Note: the PDK is modified. The flow below ran on IHP SG13G2 with a modified .lib file, in which the cells' delays, pin capacitances and power were randomly rescaled. The results are therefore not those of the original IHP SG13G2. The other PDK files (.lef, .gds, wire RC) are unchanged.

--- config.mk ---
export PLATFORM = ihp-sg13g2
export DESIGN_NAME = dpm_ib_prefetch
export DESIGN_NICKNAME = d
export VERILOG_FILES = /design/src/rtl/dpm_ib_prefetch.sv
export SDC_FILE = /design/constraint.sdc
export NUM_CORES = 1
export LEC_CHECK = 0
export ABC_AREA = 1
export BUFFER_PORTS_ARGS = -buffer_cell sg13g2_buf_2
export CORE_ASPECT_RATIO = 1.25
export CORE_MARGIN = 22
export CORE_UTILIZATION = 45
export DETAILED_ROUTE_END_ITERATION = 10
export HOLD_SLACK_MARGIN = 0.03
export LIB_FILES = /design/modified/sg13g2_stdcell_typ_1p20V_25C.lib
export PLACE_DENSITY = 0.62
export SKIP_CTS_REPAIR_TIMING = 1
export SYNTH_ARGS = -nofsm -noshare
export SYNTH_HDL_FRONTEND = slang
export SYNTH_SLANG_ARGS = --single-unit
--- constraint.sdc ---
create_clock -name mclk_l -period 5 [get_ports mclk_l]
set_clock_uncertainty 0.15 [all_clocks]
set_input_delay 1.5 -clock mclk_l [delete_from_list [all_inputs] [get_ports mclk_l]]
set_output_delay 1.5 -clock mclk_l [all_outputs]
set_load 0.005 [all_outputs]
--- src/rtl/dpm_ib_prefetch.sv ---
// Instruction-byte prefetch queue feeding the IRD decoder: fetches aligned longwords, retires 1/2/4 bytes per cycle.
// Optional per-byte parity storage and check enabled by defining IB_PARITY_EN.
module dpm_ib_prefetch #(
    parameter int DEPTH_BYTES = 8
) (
    input  logic        mclk_l,
    input  logic        reset_h,
    input  logic        flush_h,
    input  logic [1:0]  flush_pc_h,
    output logic        mem_req_h,
    input  logic        mem_ack_h,
    input  logic [31:0] mem_data_h,
    input  logic [1:0]  take_h,
`ifdef IB_PARITY_EN
    input  logic [3:0]  mem_par_h,
    output logic        xbuf_perr_h,
`endif
    output logic [15:0] xbuf_h,
    output logic [3:0]  ib_cnt_h,
    output logic        ib_err_h
);

    localparam int PTR_W = $clog2(DEPTH_BYTES);
    localparam int CNT_W = $clog2(DEPTH_BYTES + 1);

    typedef enum logic {REQ_IDLE, REQ_WAIT} req_state_t;

    req_state_t       state;
    req_state_t       state_nxt;
    logic [7:0]       mem [DEPTH_BYTES];
`ifdef IB_PARITY_EN
    logic             par_mem [DEPTH_BYTES];
`endif
    logic [PTR_W-1:0] rd_ptr;
    logic [PTR_W-1:0] wr_ptr;
    logic [PTR_W-1:0] rd_ptr_nx1;
    logic [CNT_W-1:0] count;
    logic [1:0]       skip;
    logic             err;
    logic [2:0]       take_n;
    logic [2:0]       wr_n;
    logic             take_ok;
    logic             do_wr;
    logic             room;
    logic [CNT_W-1:0] take_amt;
    logic [CNT_W-1:0] wr_amt;

    function automatic logic [2:0] decode_take(input logic [1:0] code);
        case (code)
            2'b00:   return 3'd0;
            2'b01:   return 3'd1;
            2'b10:   return 3'd2;
            default: return 3'd4;
        endcase
    endfunction

    always_comb begin
        take_n   = decode_take(take_h);
        take_ok  = CNT_W'(take_n) <= count;
        do_wr    = mem_req_h && mem_ack_h && !flush_h && !reset_h;
        wr_n     = 3'd4 - {1'b0, skip};
        wr_amt   = do_wr ? CNT_W'(wr_n) : '0;
        take_amt = take_ok ? CNT_W'(take_n) : '0;
        // Request decision uses the registered count, ignoring this cycle's take.
        room     = count <= CNT_W'(DEPTH_BYTES - 4);
    end

    always_comb begin
        state_nxt = state;
        case (state)
            REQ_IDLE: if (room) state_nxt = REQ_WAIT;
            REQ_WAIT: if (mem_ack_h) state_nxt = REQ_IDLE;
            default:  state_nxt = REQ_IDLE;
        endcase
        if (flush_h) state_nxt = REQ_IDLE;
    end

    always_ff @(posedge mclk_l) begin
        if (reset_h) state <= REQ_IDLE;
        else         state <= state_nxt;
    end

    assign mem_req_h = (state == REQ_WAIT);

    always_ff @(posedge mclk_l) begin
        if (reset_h || flush_h) begin
            rd_ptr <= '0;
            wr_ptr <= '0;
            count  <= '0;
            err    <= 1'b0;
            skip   <= reset_h ? 2'd0 : flush_pc_h;
        end else begin
            if (take_ok) rd_ptr <= rd_ptr + PTR_W'(take_n);
            else         err    <= 1'b1;
            if (do_wr) begin
                wr_ptr <= wr_ptr + PTR_W'(wr_n);
                skip   <= 2'd0;
            end
            count <= count + wr_amt - take_amt;
        end
    end

    // Byte storage carries no reset; the count masks stale entries.
    always_ff @(posedge mclk_l) begin
        if (do_wr) begin
            for (int i = 0; i < 4; i++) begin
                if (i >= int'(skip)) begin
                    mem[wr_ptr + PTR_W'(i - int'(skip))] <= mem_data_h[8*i +: 8];
`ifdef IB_PARITY_EN
                    par_mem[wr_ptr + PTR_W'(i - int'(skip))] <= mem_par_h[i];
`endif
                end
            end
        end
    end

    assign rd_ptr_nx1 = rd_ptr + PTR_W'(1);

    always_comb begin
        xbuf_h = 16'h0000;
        if (count >= CNT_W'(1)) xbuf_h[7:0]  = mem[rd_ptr];
        if (count >= CNT_W'(2)) xbuf_h[15:8] = mem[rd_ptr_nx1];
    end

`ifdef IB_PARITY_EN
    always_comb begin
        xbuf_perr_h = 1'b0;
        if (count >= CNT_W'(1) && !(^{par_mem[rd_ptr], mem[rd_ptr]}))         xbuf_perr_h = 1'b1;
        if (count >= CNT_W'(2) && !(^{par_mem[rd_ptr_nx1], mem[rd_ptr_nx1]})) xbuf_perr_h = 1'b1;
    end
`endif

    assign ib_cnt_h = 4'(count);
    assign ib_err_h = err;

endmodule

--- ihp-sg13g2_excerpts/config.mk ---
# From ihp-sg13g2/config.mk (excerpt)
# The design's config.mk overrides what is set with ?=.
export DONT_USE_CELLS += \
sg13g2_lgcp_1 \
sg13g2_sighold \
sg13g2_slgcp_1 \
sg13g2_dfrbp_2
export IO_PLACER_V ?= Metal2
export IO_PLACER_H ?= Metal3
export MIN_ROUTING_LAYER    ?= Metal2
export MAX_ROUTING_LAYER    ?= Metal5
--- ihp-sg13g2_excerpts/tech.lef ---
# From ihp-sg13g2/lef/sg13g2_tech.lef (excerpt)
LAYER Metal2
  TYPE ROUTING ;
  DIRECTION VERTICAL ;
  PITCH 0.48 ;
  WIDTH 0.20 ;
END Metal2
LAYER Metal3
  TYPE ROUTING ;
  DIRECTION HORIZONTAL ;
  PITCH 0.42 ;
  WIDTH 0.20 ;
END Metal3
LAYER Metal4
  TYPE ROUTING ;
  DIRECTION VERTICAL ;
  PITCH 0.48 ;
  WIDTH 0.20 ;
END Metal4
LAYER Metal5
  TYPE ROUTING ;
  DIRECTION HORIZONTAL ;
  PITCH 0.42 ;
  WIDTH 0.20 ;
END Metal5
# From ihp-sg13g2/lef/sg13g2_stdcell.lef (excerpt)
SITE CoreSite
  CLASS CORE ;
  SIZE 0.48 BY 3.78 ;
END CoreSite
--- ihp-sg13g2_excerpts/setRC.tcl ---
# From ihp-sg13g2/setRC.tcl (excerpt)
# kohm/um and pF/um, for estimates until the routed wires are extracted.
set_layer_rc -layer Metal2 -resistance 2.53519E-03 -capacitance 1.69121E-04
set_layer_rc -layer Metal3 -resistance 1.54329E-03 -capacitance 1.82832E-04
set_layer_rc -layer Metal4 -resistance 6.31424E-04 -capacitance 1.66454E-04
set_layer_rc -layer Metal5 -resistance 6.84051E-04 -capacitance 8.57431E-05
set_wire_rc -signal -resistance 2.07259E-03 -capacitance 1.73072E-04
set_wire_rc -clock -resistance 2.48603E-03 -capacitance 1.44812E-04
--- ihp-sg13g2_excerpts/modified/cells.lib ---
/* Modified .lib (not the original IHP SG13G2 values) */
/* An excerpt, not the whole library; the values are the modified ones that the flow read. It holds,
   for a selection of cell families, the type with the most instances after synthesis of the first
   run. Some cells of the worst setup path after layout of the first run are included. Delay tables
   are given for some arcs of that path, cut to the rows and columns near its slews and loads. Of an
   arc's conditions, only those that set its delay on the path are kept. Further tables are
   examples, with their first few index points only. Other cells, attributes and tables are omitted.
   */
/* /design/modified/sg13g2_stdcell_typ_1p20V_25C.lib (modified) */
library (sg13g2_stdcell_typ_1p20V_25C) {
  delay_model : table_lookup;
  capacitive_load_unit (1,pf);
  leakage_power_unit : "1pW";
  time_unit : "1ns";
  voltage_unit : "1V";
  input_threshold_pct_fall : 50;
  input_threshold_pct_rise : 50;
  nom_voltage : 1.2;
  output_threshold_pct_fall : 50;
  output_threshold_pct_rise : 50;
  slew_lower_threshold_pct_fall : 20;
  slew_lower_threshold_pct_rise : 20;
  slew_upper_threshold_pct_fall : 80;
  slew_upper_threshold_pct_rise : 80;
  power_lut_template (POWER_7x7ds1) {
    variable_1 : input_transition_time;
    variable_2 : total_output_net_capacitance;
  }
  lu_table_template (TIMING_DELAY_7x7ds1) {
    variable_1 : input_net_transition;
    variable_2 : total_output_net_capacitance;
  }
  power_lut_template (passive_POWER_7x1ds1) {
    variable_1 : input_transition_time;
  }
  cell (sg13g2_a21oi_1) {
    area : 9.072;
    cell_leakage_power : 104.174;
    pin (Y) {
      direction : "output";
      function : "!((A1*A2)+B1)";
      max_capacitance : 0.3;
      timing () {
        related_pin : "B1";
        timing_sense : negative_unate;
        timing_type : combinational;
        when : "(A1 * !A2)";
        cell_fall (TIMING_DELAY_7x7ds1) {
          index_1 ("0.0966, 0.174");
          index_2 ("0.001, 0.0234, 0.039");
          values ( \
            "0.0488938, 0.133781, 0.175693", \
            "0.0617631, 0.172071, 0.221209" \
          );
        }
      }
      internal_power () {
        related_pin : "B1";
        rise_power (POWER_7x7ds1) {
          index_1 ("0.0186, 0.0966");
          index_2 ("0.001, 0.0234");
          values ( \
            "0.00310874, 0.003729", \
            "0.00302634, 0.00338401" \
          );
        }
      }
    }
    pin (A1) {
      direction : "input";
      capacitance : 0.00301392;
    }
    pin (A2) {
      direction : "input";
      capacitance : 0.00304949;
    }
    pin (B1) {
      direction : "input";
      capacitance : 0.00287829;
    }
  }
  cell (sg13g2_and3_1) {
    area : 12.7008;
    cell_leakage_power : 124.663;
    pin (X) {
      direction : "output";
      function : "(A*B*C)";
      max_capacitance : 0.3;
      timing () {
        related_pin : "A";
        timing_sense : positive_unate;
        timing_type : combinational;
        cell_rise (TIMING_DELAY_7x7ds1) {
          index_1 ("0.0186, 0.0966");
          index_2 ("0.001, 0.0234");
          values ( \
            "0.125861, 0.231711", \
            "0.17038, 0.276945" \
          );
        }
      }
    }
    pin (A) {
      direction : "input";
      capacitance : 0.00273858;
    }
    pin (B) {
      direction : "input";
      capacitance : 0.00271556;
    }
    pin (C) {
      direction : "input";
      capacitance : 0.00272428;
    }
  }
  cell (sg13g2_buf_1) {
    area : 7.2576;
    cell_leakage_power : 103.698;
    pin (X) {
      direction : "output";
      function : "A";
      max_capacitance : 0.3;
      timing () {
        related_pin : "A";
        timing_sense : positive_unate;
        timing_type : combinational;
        cell_rise (TIMING_DELAY_7x7ds1) {
          index_1 ("0.174, 0.3294");
          index_2 ("0.0234, 0.039");
          values ( \
            "0.179318, 0.22506", \
            "0.212839, 0.258495" \
          );
        }
      }
    }
    pin (A) {
      direction : "input";
      capacitance : 0.00298767;
    }
  }
  cell (sg13g2_dfrbpq_1) {
    area : 48.9888;
    cell_leakage_power : 382.887;
    pin (Q) {
      direction : "output";
      function : "IQ";
      max_capacitance : 0.3;
      timing () {
        related_pin : "CLK";
        timing_sense : non_unate;
        timing_type : rising_edge;
        cell_rise (TIMING_DELAY_7x7ds1) {
          index_1 ("0.0186, 0.0966, 0.174");
          index_2 ("0.039, 0.0648");
          values ( \
            "0.392011, 0.498378", \
            "0.448638, 0.554476", \
            "0.486433, 0.592255" \
          );
        }
      }
    }
    pin (CLK) {
      direction : "input";
      capacitance : 0.00351749;
      internal_power () {
        rise_power (passive_POWER_7x1ds1) {
          index_1 ("0.0186, 0.0966");
          values ( \
            "0.0140294, 0.0135388" \
          );
        }
      }
    }
    pin (D) {
      direction : "input";
      capacitance : 0.00180292;
    }
    pin (RESET_B) {
      direction : "input";
      capacitance : 0.00646006;
    }
    ff (IQ,IQN) {
      clear : "RESET_B'";
      clocked_on : "CLK";
      next_state : "D";
    }
  }
  cell (sg13g2_inv_1) {
    area : 5.4432;
    cell_leakage_power : 57.9629;
    pin (Y) {
      direction : "output";
      function : "!(A)";
      max_capacitance : 0.3;
      timing () {
        related_pin : "A";
        timing_sense : negative_unate;
        timing_type : combinational;
        cell_fall (TIMING_DELAY_7x7ds1) {
          index_1 ("0.3294, 0.6408");
          index_2 ("0.001, 0.0234");
          values ( \
            "0.111944, 0.35497", \
            "0.144491, 0.486661" \
          );
        }
      }
      internal_power () {
        related_pin : "A";
        rise_power (POWER_7x7ds1) {
          index_1 ("0.0186, 0.0966");
          index_2 ("0.001, 0.0234");
          values ( \
            "0.0021409, 0.00275307", \
            "0.00214027, 0.0024123" \
          );
        }
      }
    }
    pin (A) {
      direction : "input";
      capacitance : 0.00424383;
    }
  }
  cell (sg13g2_nand2_1) {
    area : 7.2576;
    cell_leakage_power : 93.4324;
    pin (Y) {
      direction : "output";
      function : "!(A*B)";
      max_capacitance : 0.3;
      timing () {
        related_pin : "B";
        timing_sense : negative_unate;
        timing_type : combinational;
        cell_rise (TIMING_DELAY_7x7ds1) {
          index_1 ("0.0186, 0.0966, 0.174");
          index_2 ("0.001, 0.0234, 0.039");
          values ( \
            "0.0487215, 0.166036, 0.245706", \
            "0.0961153, 0.24559, 0.327544", \
            "0.121326, 0.309304, 0.400114" \
          );
        }
      }
    }
    pin (A) {
      direction : "input";
      capacitance : 0.00366513;
    }
    pin (B) {
      direction : "input";
      capacitance : 0.00378221;
    }
  }
  cell (sg13g2_nor2_1) {
    area : 7.2576;
    cell_leakage_power : 49.7541;
    pin (Y) {
      direction : "output";
      function : "!(A+B)";
      max_capacitance : 0.3;
    }
    pin (A) {
      direction : "input";
      capacitance : 0.00374004;
    }
    pin (B) {
      direction : "input";
      capacitance : 0.00359044;
    }
  }
  cell (sg13g2_nor4_1) {
    area : 10.8864;
    pin (Y) {
      direction : "output";
      function : "!(A+B+C+D)";
      max_capacitance : 0.3;
      timing () {
        related_pin : "D";
        timing_sense : negative_unate;
        timing_type : combinational;
        cell_rise (TIMING_DELAY_7x7ds1) {
          index_1 ("0.0186, 0.0966");
          index_2 ("0.001, 0.0234, 0.039");
          values ( \
            "0.124744, 0.596197, 0.917161", \
            "0.167546, 0.64078, 0.963244" \
          );
        }
      }
    }
    pin (A) {
      direction : "input";
      capacitance : 0.0036737;
    }
    pin (B) {
      direction : "input";
      capacitance : 0.00369369;
    }
    pin (C) {
      direction : "input";
      capacitance : 0.00365597;
    }
    pin (D) {
      direction : "input";
      capacitance : 0.00348409;
    }
  }
  cell (sg13g2_o21ai_1) {
    area : 9.072;
    cell_leakage_power : 106.378;
    pin (Y) {
      direction : "output";
      function : "!((A1+A2)*B1)";
      max_capacitance : 0.3;
      timing () {
        related_pin : "A1";
        timing_sense : negative_unate;
        timing_type : combinational;
        cell_rise (TIMING_DELAY_7x7ds1) {
          index_1 ("0.0186, 0.0966, 0.174");
          index_2 ("0.001, 0.0234");
          values ( \
            "0.101599, 0.339913", \
            "0.144929, 0.389169", \
            "0.173104, 0.431323" \
          );
        }
      }
    }
    pin (A1) {
      direction : "input";
      capacitance : 0.00472017;
    }
    pin (A2) {
      direction : "input";
      capacitance : 0.00467684;
    }
    pin (B1) {
      direction : "input";
      capacitance : 0.00449348;
    }
  }
  cell (sg13g2_tiehi) {
    area : 7.2576;
    cell_leakage_power : 41.8076;
    pin (L_HI) {
      direction : "output";
      function : "1";
    }
  }
  cell (sg13g2_xnor2_1) {
    area : 14.5152;
    cell_leakage_power : 116.86;
    pin (Y) {
      direction : "output";
      function : "!(A^B)";
      max_capacitance : 0.3;
      timing () {
        related_pin : "A";
        timing_sense : non_unate;
        timing_type : combinational;
        cell_rise (TIMING_DELAY_7x7ds1) {
          index_1 ("0.0186, 0.0966, 0.174");
          index_2 ("0.001, 0.0234");
          values ( \
            "0.055484, 0.190143", \
            "0.0835766, 0.222955", \
            "0.101028, 0.251294" \
          );
        }
      }
    }
    pin (A) {
      direction : "input";
      capacitance : 0.00832025;
    }
    pin (B) {
      direction : "input";
      capacitance : 0.0075307;
    }
  }
}
The following results are with the modified .lib, not the original.
# Use of the excerpt's cells after synthesis of the first run
[synth_cell_usage]
columns = ["lib_cell", "n", "total_area_um2"]
rows = [
  ["a21oi_1", 314, 2848.6],
  ["inv_1", 235, 1279.2],
  ["nand2_1", 137, 994.3],
  ["nor2_1", 90, 653.2],
  ["dfrbpq_1", 81, 3968.1],
  ["buf_1", 72, 522.5],
  ["o21ai_1", 36, 326.6],
  ["and3_1", 10, 127.0],
  ["nor4_1", 8, 87.1],
  ["xnor2_1", 7, 101.6],
  ["tiehi", 1, 7.3],
  ["types not in the excerpt (13)", 155, 1695.3],
  ["all cells", 1146, 12610.8],
]

# Cell delays on the worst setup path of the routed design of the first run
# With extracted wires. A load is pins plus wire; the timer also models wire resistance, so a delay can differ from the table's value at that load.
[layout_path_start]
path_type = "register to output"
launch_clock_arrival_ns = 0.3704
[layout_path_arcs]
columns = ["lib_cell", "pins", "edges", "wire_delay_in_ns", "in_slew_ns", "fanout", "output_load_pF", "arc_delay_ns"]
rows = [
  ["dfrbpq_1", "CLK->Q", "rise->rise", 0.0000, 0.0338, 7, 0.0414, 0.4126],
  ["inv_2", "A->Y", "rise->fall", 0.0005, 0.2556, 5, 0.0276, 0.2161],
  ["nor2_1", "B->Y", "fall->rise", 0.0003, 0.1679, 2, 0.0219, 0.3891],
  ["inv_1", "A->Y", "rise->fall", 0.0006, 0.3731, 2, 0.0085, 0.2025],
  ["nand2_1", "B->Y", "fall->rise", 0.0000, 0.1562, 4, 0.0193, 0.2618],
  ["buf_1", "A->X", "rise->rise", 0.0002, 0.2111, 6, 0.0295, 0.2049],
  ["a21oi_1", "B1->Y", "rise->fall", 0.0005, 0.1332, 1, 0.0060, 0.0764],
  ["nor4_1", "D->Y", "fall->rise", 0.0000, 0.0718, 1, 0.0104, 0.3522],
  ["nor3_1", "B->Y", "rise->fall", 0.0001, 0.3987, 1, 0.0070, 0.2341],
  ["buf_2", "A->X", "fall->fall", 0.0001, 0.2699, 1, 0.0080, 0.1598],
]
[layout_capture]
arrival_time_ns = 2.8826
required_ns = 3.3500
slack_ns = 0.4674

The following results are with the modified .lib, not the original.
==> impl_metrics.ini, run 1 <==
[clocking]
cts_htree_levels = 4
clockBufferDepth = 2
insertion_delay_ns = 0.37
cts_root_buffer = buf_8
clk_pin_slew_ns = 0.04
cts_tree = built
clkSinkCount = 81
cts_buffers = 17

[synth]
synth_area_leader_cell = dfrbpq_1
ys_seq_area_share_pct = 31.5
synth-seq-cells = 81
synth_comb_area_leader = compound AO/OA/AOI/OAI gates
synth-simple-area-share_pct = 18.9
synth.mux.area_fraction_pct = 0
post_synth_main_area_contributors = dfrbpq_1 (31%), a21oi_1 (23%), inv_1 (10%), nand2_1 (7.9%), a22oi_1 (6.7%)
synth_cell_type_count = 24
postSynthAreaPerCell_um2 = 11.0
synth_top_area_share_pct = 31.5
ys_warn_count = 1
synth_compound_area_share_pct = 33.8
synth-xor-area-share_pct = 1.15
syn_area_um2 = 12600
synth_cells = 1146

[sta]
fin_crit_ns = 4.53
setup_viol_count_final = 0
final_max_slew_viol_count = 0
fmax_mhz = 221
fin_tns_setup_ns = 0
tightest_slew_ns = 0.823
rsz0062_at_grt = false
period_share_pct = 90.7
finalHoldViolCount = 0
whs_ns = 0.315
slew_headroom_pct = 67.2
drv_fanout = 1

[floorplan]
die_w_um = 194
rows = 49
ios = 62
n_tap_cell = 0
fp.dieH_um = 231
initial_utilization_pct = 45.6
floorplan.die_area_um2 = 44800
core_area_um2 = 27600

[detailed_routing]
route.layer.metal2.wl_mm = 18.8
drt_iter0_markers = 862
dr_wl_metal3_mm = 16.7
firstDrtPassIters = 5
vias_per_cell = 6.29
totalWireLength_mm = 39.4
via_count = 8462
postRouteAntennaNets = 0
wl_metal4_mm = 3.90
wire_per_inst_um = 29.3
remaining_drc_errors = 0

[power_and_ir_drop]
netSwitchingPower_uw = 555
seq_power_share_pct = 50.9
power.density_nw_per_um2 = 167
p_leak_nw = 638
power.internal_mw = 1.92
sw_frac_of_total_pct = 22.5
power_frac_comb_pct = 14.2
ir_drop_mv = 2.78
clkPwrFrac_pct = 34.9

[place]
dp_hpwl_mm = 31.4
gp_congestion = 0.539
dp_cells = 1314
numPortBuffers = 61

[setup_path]
crit_path_end_kind = output pin
cp.buffers_inverters = 4
path_max_fanout = 7
crit_type = flip-flop to output pin
worst_ep_required_time_ns = 3.35
cp_top_family = simple AND/OR/NAND/NOR gates
arrival_ns = 2.88
max_stage_delay_ns = 0.41
crit_path_top_delay_cell = dfrbpq_1
crit_chain = inv_2 -> nor2_1 -> inv_1 -> nand2_1 -> buf_1 -> a21oi_1 -> nor4_1 -> nor3_1 -> buf_2
startpoint_type = flip-flop

[cells_and_area]
syn2layout_area_growth_pct = 17.6
diodes = 0
nNetsFinal = 1373
postLayoutCoreUtil_pct = 53.7
drive_gt1_share_pct = 9.06
final_cells = 1346

[status]
status = complete, but fails checks
violations = max-fanout violations

[global_routing]
antenna_found_initial = 0
grt_use_total_pct = 11.8
grt_max_degree = 17
gr-total-overflow = 0
grt_pass1_wl_mm = 58.1
grt_pass1_vias = 7973

[hold_path]
min_path_type = flip-flop to flip-flop

[run]
cap_violations = 0
## sequential cells by signal, indices dropped and copies added (netlist names), named ones only
name	flops
ib_cnt_h	4
ib_err_h	1
mem	64
mem_req_h	1
rd_ptr	3
skip	2
wr_ptr	3
## synth_stat cells (all sizes together)
| master | number |
|---|---|
| nor2b | 5 |
| nor2 | 101 |
| o21ai | 36 |
| a22oi | 78 |
| a21oi | 314 |
| and2 | 9 |
| nor4 | 8 |
| buf | 72 |
| dfrbpq | 81 |
| inv | 240 |
| nor3 | 16 |
| and3 | 10 |
| xor2 | 3 |
| xnor2 | 7 |
| nand3 | 4 |
| a21o | 1 |
| nand2 | 143 |
| a221oi | 16 |
| nand2b | 1 |
| tiehi | 1 |
## worst reg2reg max path, delay by kind of cell (launching register included)
kind                   cells  stage delay [ns]
DFF                        1             0.39
AOI/OAI and AO/OA          1             0.10
buffers and inverters      4             0.89
and+or+nand+nor            7             2.01
## final cells by class
| type | instances | area, um^2 |
|---|---|---|
| Tie cell | 81 | 588 |
| Clock buffer | 32 | 885 |
| Fill cell | 1771 | 12800 |
| Multi-Input combinational cell | 752 | 6800 |
| Sequential cell | 81 | 3970 |
| Inverter | 240 | 1320 |
| Timing Repair Buffer | 160 | 1280 |
## path summary, 6_finish.rpt
check                           startpoint   endpoint  slack [ns]  cells past startpoint
worst max-delay path             rd_ptr[0]  xbuf_h[9]        0.47                      9
worst min-delay path             wr_ptr[0]  wr_ptr[0]        0.31                      1
worst max register to register     skip[0]  mem[0][0]        1.26                     12
worst min register to register   wr_ptr[0]  wr_ptr[0]        0.31                      1
## power by group through the flow
stage	sequential (mW)	clock, mW	combinational, mW
floorplan	1.25	0	0.233
global placement	1.27	0	0.348
detailed placement	1.27	0	0.349
CTS	1.26	0.871	0.351
global route	1.26	0.897	0.389
finish	1.26	0.863	0.352
## cells in the final DEF, fill, tap and decap left out
cell	instances
buf_2	80
xnor2_1	7
nand2_2	6
inv_2	5
a22oi_1	78
a221oi_1	16
and3_1	10
nor3_1	13
a21o_1	1
nand3_1	4
nor2b_1	5
a21oi_1	314
nor3_2	3
o21ai_1	36
nor2_1	90
dfrbpq_1	81
tiehi	81
nand2b_1	1
nor4_1	8
buf_1	95
and2_1	9
nand2_1	137
buf_16	16
buf_8	1
inv_1	235
nor2_2	11
xor2_1	3
## kinds of logic (layout without fill, tap and decap cells)
| logic type | Yosys count | count (layout) |
|---|---|---|
| compound gates | 445 | 445 |
| buf+inv | 312 | 432 |
| simple gates | 297 | 297 |
| flops | 81 | 81 |
| xor+xnor | 10 | 10 |
| other cells | 1 | 81 |
## metrics by stage
stage / cell area (um^2) / power [mW] / setup WS [ns]
CTS: 14800 / 2.48 / 0.549
floorplan: 13200 / 1.48 / 0.829
global route: 14800 / 2.55 / 0.121
finish: 14800 / 2.47 / 0.467
global placement: 14000 / 1.62 / 0.429
detailed placement: 14000 / 1.62 / 0.367
## routing by layer
metal,up-vias,global-route usage [%],part of all wire (%)
Metal5,-,0,0.061
Metal4,8,1.19,9.9
Metal3,408,17.9,42
Metal1,4143,-,-
Metal2,3903,29.6,48
(Power assumes the default switching activity.)
==> inputs of run 2 (changes only) <==
--- a/config.mk
+++ b/config.mk
@@ -14,6 +14,7 @@
 export HOLD_SLACK_MARGIN = 0.03
 export LIB_FILES = /design/modified/sg13g2_stdcell_typ_1p20V_25C.lib
 export PLACE_DENSITY = 0.62
+export RECOVER_POWER = 25
 export SKIP_CTS_REPAIR_TIMING = 1
 export SYNTH_ARGS = -nofsm -noshare
 export SYNTH_HDL_FRONTEND = slang
The following results are with the modified .lib, not the original.
==> run 2 against run 1 <==
  * The flow still finishes with violations (max-fanout violations)
  * Clock power about the same
  * Hold slack better by 0.00059 ns
  * Sequential share of layout area about the same
  * Total power about the same
  * Critical endpoint unchanged
  * Largest cell class unchanged
==> impl_metrics.ini, run 2 (same netlist as run 1, synthesis figures left out) <==
[status]
status = complete, but fails checks
violations = max-fanout violations

[global_routing]
grt_pass1_wl_mm = 58.1
gr-total-overflow = 0
grt_max_degree = 17
grt_use_total_pct = 11.8
grt_pass1_vias = 7973
antenna_found_initial = 0

[cells_and_area]
top_register = mem
diodes = 0
drive_gt1_share_pct = 8.54
final_cell_mix = a21oi_1 (314), inv_1 (235), nand2_1 (138)
num-fill-cells = 1774
final_common_cell = a21oi_1
multiInputGateArea_um2 = 6800
seqCellArea_um2 = 3970
final_cells = 1346
syn2layout_area_growth_pct = 17.5
nNetsFinal = 1373
largest_register_ffs = 64

[detailed_routing]
vias_per_cell = 6.30
route.layer.metal2.wl_mm = 18.7
wl_metal4_mm = 4.01
postRouteAntennaNets = 0
via_count = 8484
firstDrtPassIters = 5
drt_iter0_markers = 844
remaining_drc_errors = 0
dr_wl_metal3_mm = 16.6
wire_per_inst_um = 29.3
totalWireLength_mm = 39.4

[sta]
fin_tns_setup_ns = 0
setup_ws_ns = 0.431
rsz0062_at_grt = false
finalHoldViolCount = 0
slew_headroom_pct = 66.4
drv_fanout = 1
fmax_mhz = 219
setup_viol_count_final = 0
tightest_slew_ns = 0.842
period_share_pct = 91.4
fin_crit_ns = 4.57
final_max_slew_viol_count = 0

[place]
place_ws_ns = 0.367
dp_cells = 1314
gp_congestion = 0.539
numPortBuffers = 61
dp_hpwl_mm = 31.4

[clocking]
insertion_delay_ns = 0.37
clk_pin_slew_ns = 0.04
cts_tree = built
cts_root_buffer = buf_8
cts_buffers = 17
cts_htree_levels = 4
clockBufferDepth = 2
clkSinkCount = 81

[setup_path]
worst_ep_required_time_ns = 3.35
crit_type = flip-flop to output pin
ff2ff_setup_slack_ns = 1.22
crit_path_end_kind = output pin
arrival_ns = 2.92
startpoint_type = flip-flop
path_max_fanout = 7

[power_and_ir_drop]
total_power_mw = 2.47
p_leak_nw = 638
power.density_nw_per_um2 = 167
ir_drop_mv = 2.80

[floorplan]
ios = 62
core_area_um2 = 27600
fp.dieH_um = 231
floorplan.die_area_um2 = 44800
die_w_um = 194
rows = 49
initial_utilization_pct = 45.6
n_tap_cell = 0

[hold_path]
min_path_type = flip-flop to flip-flop

[run]
cap_violations = 0
[run 2: through the flow]
stage / utilization (%) / cell area (um^2) / hold slack, ns
finish: 53.6 / 14800 / 0.315
global route: 53.6 / 14800 / 0.333
CTS: 53.7 / 14800 / 0.317
detailed placement: 50.5 / 14000 / 0.302
global placement: 50.5 / 14000 / 0.296
floorplan: - / 13200 / 0.283
[run 2: area by class of cell]
class | instances | area share, %
multi-input combinational | 752 | 45.9
tie | 81 | 3.97
clock buffer | 32 | 5.97
timing repair buffer | 160 | 8.56
sequential | 81 | 26.8
inverter | 240 | 8.88
[run 2: final timing paths]
kind | start | end | cells after the start
max | rd_ptr[0] | xbuf_h[9] | 9
min | wr_ptr[0] | wr_ptr[0] | 1
max reg2reg | skip[0] | mem[0][0] | 12
min reg2reg | wr_ptr[0] | wr_ptr[0] | 1
[run 2: report_power, final]
part           internal [mW]  switching [mW]
Clock                  0.569           0.293
Sequential              1.21          0.0496
Combinational          0.139           0.212
Total                   1.92           0.554
[run 2: layer usage]
layer	share of wire (%)	up-vias	GRT usage (%)
Metal1	-	4146	-
Metal2	47	3905	29.6
Metal3	42	421	17.9
Metal4	10	12	1.19
Metal5	0.26	-	0
[run 2: worst max-delay path, cell delays in order (launching register included)]
cell and delay, ns:
dfrbpq_1 0.42, inv_2 0.23, nor2_1 0.40, inv_1 0.20, nand2_1 0.26, buf_1 0.21
a21oi_1 0.08, nor4_1 0.35, nor3_1 0.23, buf_2 0.16
==> inputs of run 3 (changes only) <==
--- a/config.mk
+++ b/config.mk
@@ -8,7 +8,7 @@
 export ABC_AREA = 1
 export BUFFER_PORTS_ARGS = -buffer_cell sg13g2_buf_2
 export CORE_ASPECT_RATIO = 1.25
-export CORE_MARGIN = 22
+export CORE_MARGIN = 35
 export CORE_UTILIZATION = 45
 export DETAILED_ROUTE_END_ITERATION = 10
 export HOLD_SLACK_MARGIN = 0.03
The following results are with the modified .lib, not the original.
==> run 3 against run 2 <==
  * The flow still finishes with violations (max-fanout violations)
  * Final cell count grew 0.15%
  * Core utilization up 1.1 points
  * Clock power up 0.6%
  * Largest cell class unchanged
  * Largest power group unchanged
==> impl_metrics.ini, run 3 (same netlist as run 1, synthesis figures left out) <==
[global_routing]
grt_pass1_vias = 7959
antenna_found_initial = 0
gr-total-overflow = 0
grt_pass1_wl_mm = 60.4
grt_use_total_pct = 9.74
grt_max_degree = 17

[cells_and_area]
diodes = 0
largest_register_ffs = 64
seqCellArea_um2 = 3970
final_cell_mix = a21oi_1 (314), inv_1 (235), nand2_1 (139)
num-fill-cells = 1712
nNetsFinal = 1375
syn2layout_area_growth_pct = 17.5
final_common_cell = a21oi_1
multiInputGateArea_um2 = 6790
drive_gt1_share_pct = 8.16
fin_area_um2 = 14800
top_register = mem

[sta]
fmax_mhz = 222
slew_headroom_pct = 72.3
period_share_pct = 89.9
drv_fanout = 1
tightest_slew_ns = 0.695
rsz0062_at_grt = false
final_max_slew_viol_count = 0
fin_crit_ns = 4.50
setup_ws_ns = 0.503
setup_viol_count_final = 0
finalHoldViolCount = 0
whs_ns = 0.316
fin_tns_setup_ns = 0

[power_and_ir_drop]
ir_drop_mv = 13.8
power.density_nw_per_um2 = 168
total_power_mw = 2.48
p_leak_nw = 613

[floorplan]
rows = 48
initial_utilization_pct = 46.6
fp.dieH_um = 257
floorplan.die_area_um2 = 56500
ios = 62
n_tap_cell = 0
core_area_um2 = 27100
die_w_um = 220

[clocking]
cts_tree = built
clk_pin_slew_ns = 0.04
cts_htree_levels = 4
clkSinkCount = 81
clockBufferDepth = 2
cts_root_buffer = buf_8
cts_buffers = 17
insertion_delay_ns = 0.37

[detailed_routing]
via_count = 8598
postRouteAntennaNets = 0
firstDrtPassIters = 5
drt_iter0_markers = 881
wl_metal4_mm = 4.79
remaining_drc_errors = 0
totalWireLength_mm = 41.4
route.layer.metal2.wl_mm = 18.6
vias_per_cell = 6.38
wire_per_inst_um = 30.7
dr_wl_metal3_mm = 18.0

[status]
violations = max-fanout violations
status = complete, but fails checks

[place]
numPortBuffers = 61
gp_congestion = 0.523
place_ws_ns = 0.386
dp_hpwl_mm = 32.6
post_dp_cell_area_um2 = 14000

[setup_path]
path_max_fanout = 8
r2r-start = skip[0]
crit_type = input port to flip-flop
arrival_ns = 4.53
ff2ff_setup_slack_ns = 1.21
crit_path_end_kind = flip-flop
worst_ep_required_time_ns = 5.03
startpoint_type = input port
startpoint = reset_h

[hold_path]
min_path_type = flip-flop to flip-flop
hold_path_startpoint = wr_ptr[0]

[run]
cap_violations = 0
-- run 3: changes by cell type in the layout (fill, tap and decap cells not counted), sizes merged --
cell	before	now
buf	192	194
-- run 3: worst max-delay path: stages --
cell and delay, ns:
buf_1 0.08, nor2_2 0.18, nand2_1 0.44, inv_2 0.20
nand2_2 0.26, inv_2 0.16, nand3_1 0.44, nor2_1 0.41
inv_1 0.47, a21oi_1 0.15, a21oi_1 0.11, inv_1 0.08
a21oi_1 0.07
-- run 3: path summary, 6_finish.rpt --
path | end | depth (start not counted)
worst min-delay path | wr_ptr[0] | 1
worst max register to register | mem[6][5] | 12
worst min register to register | wr_ptr[0] | 1
worst max-delay path | mem[1][2] | 13
-- run 3: layout make-up --
type                    instances  share of cell area, %
multi-input cells             752                   45.8
flip-flops and latches         81                   26.8
inverters                     240                   8.87
repair buffers                162                   8.60
clock buffers                  32                   5.97
tie cells                      81                   3.97
-- run 3: metal layers --
| layer | vias to the layer above | GRT usage, % | part of all wire, % |
|---|---|---|---|
| Metal2 | 3979 | 23.6 | 45 |
| Metal4 | 10 | 1.72 | 12 |
| Metal3 | 468 | 14.8 | 43 |
| Metal1 | 4141 | - | - |
| Metal5 | - | 0 | 0.13 |
-- run 3: through the flow --
| step | util, % | std cells |
|---|---|---|
| floorplan | - | 1226 |
| global placement | 51.5 | 1316 |
| detailed placement | 51.5 | 1316 |
| CTS | 54.8 | 1348 |
| global route | 54.7 | 1348 |
| finish | 54.7 | 1348 |
-- run 3: report_power, final --
part / switching, mW / total (mW) / internal (mW)
Combinational: 0.213 / 0.352 / 0.139
Sequential: 0.0553 / 1.26 / 1.21
Clock: 0.298 / 0.868 / 0.569
Total: 0.566 / 2.48 / 1.92
